### config.mk
export PLATFORM = ihp-sg13g2
export DESIGN_NAME = ex_muldiv_unit_flat
export DESIGN_NICKNAME = d
export VERILOG_FILES = /design/src/rtl/ex_muldiv_unit_if.sv /design/src/rtl/ex_muldiv_unit.sv /design/src/flat_wrapper.sv
export SDC_FILE = /design/constraint.sdc
export NUM_CORES = 2
export LEC_CHECK = 0
export ABC_AREA = 1
export BUFFER_PORTS_ARGS = -buffer_cell sg13g2_buf_4
export CAP_MARGIN = 0
export CORE_ASPECT_RATIO = 1.4
export CORE_MARGIN = 17
export CORE_UTILIZATION = 50
export CTS_BUF_LIST = sg13g2_buf_8
export DETAILED_ROUTE_END_ITERATION = 6
export SLEW_MARGIN = 20
export SYNTH_ARGS = -nofsm -noshare
export SYNTH_HDL_FRONTEND = slang
export SYNTH_SLANG_ARGS = --single-unit
### constraint.sdc
create_clock -name clk -period 13.6 [get_ports clk]
set_input_delay 2.04 -clock clk [delete_from_list [all_inputs] [get_ports clk]]
set_output_delay 2.04 -clock clk [all_outputs]
set_load 0.02 [all_outputs]
### src/rtl/ex_muldiv_unit_if.sv
// EX-stage handshake between the pipeline control and the RV32M mul/div unit.
interface ex_muldiv_unit_if;
  logic        pipeline_flush;
  logic        md_req;
  logic [2:0]  md_func3;
  logic [31:0] md_op1;
  logic [31:0] md_op2;
  logic        md_stall;
  logic        md_done;
  logic [31:0] md_result;

  modport master (
    output pipeline_flush, md_req, md_func3, md_op1, md_op2,
    input  md_stall, md_done, md_result
  );

  modport slave (
    input  pipeline_flush, md_req, md_func3, md_op1, md_op2,
    output md_stall, md_done, md_result
  );
endinterface

### src/rtl/ex_muldiv_unit.sv
// Multi-cycle RV32M multiply/divide unit: single-cycle 33x33 multiply,
// radix-2 restoring divide (32 iterations), divide corner cases resolved
// at issue. Stalls the front end until the result is presented.
module ex_muldiv_unit (
  input  logic              clk,
  input  logic              rst,
  ex_muldiv_unit_if.slave   md
);

  typedef enum logic [1:0] {S_IDLE, S_MUL, S_DIV, S_DONE} state_t;

  state_t      state, next_state;
  logic [31:0] op1_q, op2_q;
  logic [1:0]  func3_q;   // bit 2 is implied by the MUL/DIV state
  logic [31:0] rem_q, quo_q;
  logic [4:0]  count_q;
  logic [31:0] result_q;
  logic        done_q;

  // Issue-time decode of divide corner cases, taken from the live inputs.
  logic        in_signed, div_zero, div_ovf, special;
  logic [31:0] special_result;

  always_comb begin
    in_signed      = ~md.md_func3[0];
    div_zero       = (md.md_op2 == '0);
    div_ovf        = in_signed && (md.md_op1 == 32'h8000_0000) && (md.md_op2 == '1);
    special        = md.md_func3[2] & (div_zero | div_ovf);
    special_result = '0;
    if (div_zero)
      special_result = md.md_func3[1] ? md.md_op1 : 32'hFFFF_FFFF;
    else if (div_ovf)
      special_result = md.md_func3[1] ? 32'h0 : 32'h8000_0000;
  end

  // Multiply: operands extended to 33 bits so all four variants share one signed multiplier.
  logic               sx1, sx2;
  logic signed [32:0] mul_a, mul_b;
  logic signed [63:0] product;
  logic [31:0]        mul_result;

  always_comb begin
    sx1        = (func3_q == 2'b01) || (func3_q == 2'b10);
    sx2        = (func3_q == 2'b01);
    mul_a      = {sx1 & op1_q[31], op1_q};
    mul_b      = {sx2 & op2_q[31], op2_q};
    // Only the low 64 bits of the 66-bit product are ever selected.
    product    = 64'(mul_a) * 64'(mul_b);
    mul_result = (func3_q == 2'b00) ? product[31:0] : product[63:32];
  end

  // One restoring-divide step on magnitudes plus the final sign fix-up.
  logic        div_signed, op1_neg, op2_neg;
  logic [31:0] dividend, divisor;
  logic [32:0] trial, diff;
  logic        ge;
  logic [31:0] rem_next, quo_next, q_fix, r_fix, div_result;

  always_comb begin
    div_signed = ~func3_q[0];
    op1_neg    = div_signed & op1_q[31];
    op2_neg    = div_signed & op2_q[31];
    dividend   = op1_neg ? -op1_q : op1_q;
    divisor    = op2_neg ? -op2_q : op2_q;
    // 33-bit trial keeps the compare exact when an unsigned divisor has bit 31 set.
    trial      = {rem_q, dividend[count_q]};
    diff       = trial - {1'b0, divisor};
    ge         = (trial >= {1'b0, divisor});
    rem_next   = ge ? diff[31:0] : trial[31:0];
    quo_next   = quo_q;
    quo_next[count_q] = ge;
    q_fix      = (op1_neg ^ op2_neg) ? -quo_next : quo_next;
    r_fix      = op1_neg ? -rem_next : rem_next;
    div_result = func3_q[1] ? r_fix : q_fix;
  end

  // State register.
  always_ff @(posedge clk or posedge rst) begin
    if (rst) state <= S_IDLE;
    else     state <= next_state;
  end

  // Next-state and stall; flush overrides everything.
  always_comb begin
    next_state = state;
    case (state)
      S_IDLE: if (md.md_req) begin
        if (special)              next_state = S_DONE;
        else if (md.md_func3[2])  next_state = S_DIV;
        else                      next_state = S_MUL;
      end
      S_MUL:  next_state = md.md_req ? S_DONE : S_IDLE;
      S_DIV:  if (!md.md_req)           next_state = S_IDLE;
              else if (count_q == 5'd0) next_state = S_DONE;
      S_DONE: next_state = S_IDLE;
      default: next_state = S_IDLE;
    endcase
    if (md.pipeline_flush) next_state = S_IDLE;
    // Held low during reset so the stall releases together with the async state reset.
    md.md_stall = md.md_req & (state != S_DONE) & ~md.pipeline_flush & ~rst;
  end

  // Operand latch, iteration registers and registered result/done.
  always_ff @(posedge clk or posedge rst) begin
    if (rst) begin
      op1_q    <= '0;
      op2_q    <= '0;
      func3_q  <= '0;
      rem_q    <= '0;
      quo_q    <= '0;
      count_q  <= '0;
      result_q <= '0;
      done_q   <= 1'b0;
    end else begin
      done_q <= (next_state == S_DONE);
      case (state)
        S_IDLE: if (next_state != S_IDLE) begin
          op1_q   <= md.md_op1;
          op2_q   <= md.md_op2;
          func3_q <= md.md_func3[1:0];
          rem_q   <= '0;
          quo_q   <= '0;
          count_q <= 5'd31;
          if (next_state == S_DONE) result_q <= special_result;
        end
        S_MUL: if (next_state == S_DONE) result_q <= mul_result;
        S_DIV: begin
          rem_q   <= rem_next;
          quo_q   <= quo_next;
          count_q <= count_q - 5'd1;
          if (next_state == S_DONE) result_q <= div_result;
        end
        default: ;
      endcase
    end
  end

  assign md.md_done   = done_q;
  assign md.md_result = result_q;

endmodule

### src/flat_wrapper.sv
// flat-port wrapper written by rule: the top's interface ports become plain ports
module ex_muldiv_unit_flat 
  (clk, rst, md_pipeline_flush, md_md_req, md_md_func3, md_md_op1, md_md_op2, md_md_stall, md_md_done, md_md_result);
  ex_muldiv_unit_if md_i ();
  input  logic clk;
  input  logic rst;
  input wire logic [$bits(md_i.pipeline_flush)-1:0] md_pipeline_flush;
  input wire logic [$bits(md_i.md_req)-1:0] md_md_req;
  input wire logic [$bits(md_i.md_func3)-1:0] md_md_func3;
  input wire logic [$bits(md_i.md_op1)-1:0] md_md_op1;
  input wire logic [$bits(md_i.md_op2)-1:0] md_md_op2;
  output wire logic [$bits(md_i.md_stall)-1:0] md_md_stall;
  output wire logic [$bits(md_i.md_done)-1:0] md_md_done;
  output wire logic [$bits(md_i.md_result)-1:0] md_md_result;
  assign md_i.pipeline_flush = md_pipeline_flush;
  assign md_i.md_req = md_md_req;
  assign md_i.md_func3 = md_md_func3;
  assign md_i.md_op1 = md_md_op1;
  assign md_i.md_op2 = md_md_op2;
  assign md_md_stall = md_i.md_stall;
  assign md_md_done = md_i.md_done;
  assign md_md_result = md_i.md_result;
  ex_muldiv_unit u_core (.clk(clk), .rst(rst), .md(md_i));
endmodule
# == After elaboration in Yosys (flattened, before gate mapping) ==
# Index checks and enable logic that the tools add are counted.
# totals
word_cells,94
out_inout_bits,34
reg_bits,170
in_bits,71
# op_classes
n_eq_ne,13
n_lt_le_gt_ge,3
addsub,6
reduce_logical,14
mul,1
muxes,34
bitwise_logic,14
# op_table
cell,n
$mux W32,16
$neg A32 Y32,4
$pmux W32 S2,2
$pmux W32 S3,1
$eq A32 B32 Y1 const B,2
$mul A33 B33 Y64,1
$ge A33 B32 Y1,1
$bwmux W32,1
$logic_not A32 Y1,1
$sub A32 B32 Y32,1
$mux W2,7
$pmux W5 S2,1
$and A1 B1 Y1,8
$eq A2 B2 Y1 const B,4
$ne A2 B1 Y1 const B,4
$pmux W2 S4,1
$lt A5 B6 Y1 const B,1
$bmux W1 S5,1
$demux W1 S5,1
$ge A5 B1 Y1 const B,1
$logic_not A5 Y1,1
$mux W5,1
$reduce_and A5 Y1,1
$sub A5 B1 Y5 const B,1
12 further kinds,22

# == Depth between registers and ports, before layout ==
# depth
depth_word,13
mapped_depth,94
depth_no_buf,92

# == Worst setup path after synthesis ==
# No wires, ideal clock.
# synth_timing
kind,in2out
startpoint,input rst
endpoint,output md_md_stall
arrival_ps,4940
n_path_buf,0
t_required_ps,11560
path_slack_ps,6620
path_stages,2
path_cell_list,inv_1 > and2_1
# synth_between
elab_chain_len,2
# synth_lines
item,line_no,source
"start, declared",flat_wrapper.sv:6,input logic rst;
$not A1 Y1,ex_muldiv_unit.sv:100,md.md_stall = md.md_req & (state != S_DONE) & ~md.pipeline_flush & ~rst;
$and A1 B1 Y1,ex_muldiv_unit.sv:100,
"end, declared",flat_wrapper.sv:12,output wire logic [$bits(md_i.md_stall)-1:0] md_md_stall;
# Every way passes these cells.

# == Worst setup path after layout ==
# layout_timing
startpoint,register u_core.op1_q[1]
endpoint,register u_core.result_q[30] (netlist: u_core.md.md_result[30])
# layout_between
elab_chain_len,11
word_cells_on_any_way,18
cone_classes,add/sub (4); mul (1); order compare (1); mux (12)
# layout_lines
item,line_no,source
"start, declared",ex_muldiv_unit.sv:13,"logic [31:0] op1_q, op2_q;"
"start signal, assigned",ex_muldiv_unit.sv:118,op1_q <= md.md_op1;
$neg A32 Y32,ex_muldiv_unit.sv:63,dividend = op1_neg ? -op1_q : op1_q;
$mux W32,ex_muldiv_unit.sv:63,
$bmux W1 S5,ex_muldiv_unit.sv:66,"trial = {rem_q, dividend[count_q]};"
$mux W1 (not written as such),ex_muldiv_unit.sv:66,
$sub A32 B32 Y32 or $ge A33 B32 Y1 (tied branches),"ex_muldiv_unit.sv:67, ex_muldiv_unit.sv:68",
$mux W32 or $bwmux W32 (tied branches),"ex_muldiv_unit.sv:69, ex_muldiv_unit.sv:71",
$neg A32 Y32 (on tied branches),"ex_muldiv_unit.sv:73, ex_muldiv_unit.sv:72",
$mux W32 (on tied branches),"ex_muldiv_unit.sv:73, ex_muldiv_unit.sv:72",
$mux W32,ex_muldiv_unit.sv:74,div_result = func3_q[1] ? r_fix : q_fix;
$mux W32,ex_muldiv_unit.sv:131,if (next_state == S_DONE) result_q <= div_result;
$pmux W32 S3 (*),ex_muldiv_unit.sv:116,case (state)
"end signal, assigned",ex_muldiv_unit.sv:124,if (next_state == S_DONE) result_q <= special_result;
"end signal, assigned",ex_muldiv_unit.sv:126,S_MUL: if (next_state == S_DONE) result_q <= mul_result;
"end signal, assigned",ex_muldiv_unit.sv:131,
"end, declared",ex_muldiv_unit.sv:17,logic [31:0] result_q;
# Every way passes the cells marked *; elsewhere a longest branch is shown, timed or not. The select of a mux whose other input is x is not followed.
# A chain may end at the register's enable or synchronous reset.

==> results.txt <==
Place WS: 5.673 ns
Initial Utilization: 0.5036
Synth warnings: 1
Syn Std Cell Area: 104100 um2
Yosys top cell by area: xor2_1
Max-Cap Viols: 0
worst-skew pair later-pin latency: 0.33 ns
Hold Crit Start: u_core.quo_q[29]
dpl hpwl: 249400 um
Metal3 routed wirelength: 113300 um
worst hold stages: 2
via count: 63010
Most used DFF post-synth: dfrbpq_1
nets@finish: 10130
Clock Skew: 0.01133 ns
setup bufs post-CTS: 0
Final Hold Fails: 0
initial antenna violation count: 3
num rows: 142
RR Startpoint: u_core.op1_q[1]
WP data arrival: 8.41 ns
die area: 240800 um2
number of global-route vias before repair: 57150
reg2reg path depth: 80
Hold Path Class: reg -> reg
CP peak stage delay: 0.27 ns
hold endpoint: u_core.quo_q[29]
worst hold slack: 0.2893 ns
tap cell count: 0
fmax: 0.1218 GHz
failing checks: max-fanout violations
Antenna Nets Post-Route: 0
run status: finished, violations left
drt pass-1 iters: 7
Avg Inst Size Synth: 10.45 um2
Mapped Cells: 9962
Post-Syn Nets: 10030
R2R setup slack: 5.39 ns
max-fanout violation count: 2
CTS tree: built
Worst Tran Pin Value: 0.8205 ns
synth unique cells: 41
area grow syn2layout: -0.4014%
crit end category: flop
post-DR wirelength/cell: 28.36 um
# DRC: 0
most frequent CP cell: nand2_2
Final period util: 0.6036
Reg clk slew, reported paths: 0.03 ns
Setup TNS Final: 0 ns
sequential fraction of the synthesis area: 0.08003
DR iter-0 viols: 5209
Hold Buf Count CTS: 0
largest net degree at the start of global routing: 17
via/cell ratio: 6.258
GRT Residual Overflow: 0
count leader, synth: nand2_1
clk sinks: 170
Final Setup Violations: 0
Filler cells: 13410
Register Area: 8328 um2
top post-synthesis cells by count: 1989 x nand2_1, 1287 x xor2_1, 1039 x inv_1
final WL: 285600 um
CP required: 13.80 ns
Die H: 573.8 um
H-tree levels: 5
share of cells above drive strength 1: 0.03537
GRT Util Overall: 0.1494
CTS root buf: buf_8
die width: 419.6 um
Routed Metal4 length: 34720 um
placer congestion estimate: 0.5806
synth top area cells: xor2_1 18%, nand2_1 14%, xnor2_1 12%, dfrbpq_1 8.0%, a21oi_1 6.4%
wl on Metal2: 136200 um
Critical Path Slowest Stage Cell: buf_1
reg-to-reg endpoint: u_core.md.md_result[30]
RSZ-0062 raised after global routing: false
Max Fanout on Critical Path: 8
Core Area: 206600 um2
TritonCTS Buffers: 49
Final min period: 8.209 ns
Final Slew Violations: 0
area share of the largest cell type after synthesis: 0.1795
IO Port Bufs: 104
final setup margin: 5.391 ns
Max Root-Sink Buffers: 3
global-route wire length before repair: 417700 um
post-cts resize count: 0
area of the multi-input gates: 83000 um2
I/O Pins: 105
FF+latch count, synth: 170
Slew headroom: 0.6728
crit path kind: reg -> reg
Setup crit start kind: flop
-- cell type report --
| class | instances | area share |
|---|---|---|
| timing repair buffer | 581 | 0.04796 |
| multi-input combinational | 8171 | 0.8007 |
| antenna | 5 | 0.0002626 |
| sequential | 170 | 0.08035 |
| inverter | 1083 | 0.05901 |
| clock buffer | 49 | 0.01115 |
| clock inverter | 10 | 0.0005252 |
-- metrics by stage --
step / utilization / instance area, um2 / instances
final: 0.5016 / 103600 / 10070
after detailed placement: 0.4956 / 102400 / 10010
after global placement: 0.4956 / 102400 / 10010
after global routing: 0.5015 / 103600 / 10060
after floorplan: - / 104100 / 9962
after CTS: 0.5015 / 103600 / 10060
-- placed cells by master, fill, tap and decap left out, types with 104 or more instances in the layout --
master,count
dfrbpq_1,170
buf_1,477
a21oi_1,737
nand2_1,1989
xor2_1,1287
nand3_1,349
buf_4,104
inv_1,1049
nand2_2,109
a22oi_1,108
and2_1,353
xnor2_1,880
a21o_1,303
nand2b_1,306
o21ai_1,589
nor2_1,748
nor2b_1,196
-- how the worst max path moves through the flow --
| stage | cells after the start | endpoint | slack (ns) | start |
|---|---|---|---|---|
| 5_1_grt | 80 | u_core.md.md_result[30] | 4.71 | u_core.op1_q[1] |
| 4_1_cts | 80 | u_core.md.md_result[30] | 5.65 | u_core.op1_q[1] |
| 2_1_floorplan | 2 | md_md_stall | 6.62 | rst |
| 3_3_place_gp | 45 | u_core.md.md_result[26] | 5.77 | u_core.op2_q[31] |
| 3_5_place_dp | 80 | u_core.md.md_result[30] | 5.67 | u_core.op1_q[1] |
| 6_report | 80 | u_core.md.md_result[30] | 5.39 | u_core.op1_q[1] |
-- per-layer routing --
layer / vias to the layer above / global-route usage / share of wire
Metal4: 99 / 0.02394 / 0.12
Metal2: 28400 / 0.3750 / 0.48
Metal1: 31270 / - / -
Metal5: - / 0.0006166 / 0.0045
Metal3: 3239 / 0.2161 / 0.40
-- critical path, delay by kind of cell, from the launching register on --
family	cells	cell delay (ns)
simple gates	67	6.28
flops	1	0.24
compound gates	4	0.37
buf+inv	9	1.17
-- kinds of logic (layout without fill, tap and decap cells) --
kind of cell | count (synthesis) | in the layout | synth area share
multiplexers | 2 | 2 | 0.0003487
AND/OR/NAND/NOR | 4233 | 4233 | 0.3266
AO/OA/AOI/OAI | 1769 | 1769 | 0.1683
buffers and inverters | 1621 | 1723 | 0.1225
XOR/XNOR | 2167 | 2167 | 0.3023
flip-flops | 170 | 170 | 0.08003
other | 0 | 5 | 0
-- state kept, by name, indices dropped and copies added, names as in the netlist --
name and cells:
u_core.rem_q 32, u_core.md.md_done 1, u_core.md.md_result 32, u_core.state 2
u_core.op1_q 32, u_core.count_q 5, u_core.quo_q 32, u_core.func3_q 2
u_core.op2_q 32
Power is left out: the tool's default activity adds up to more than one toggle a clock period on the data nets, which glitch-free logic cannot reach.
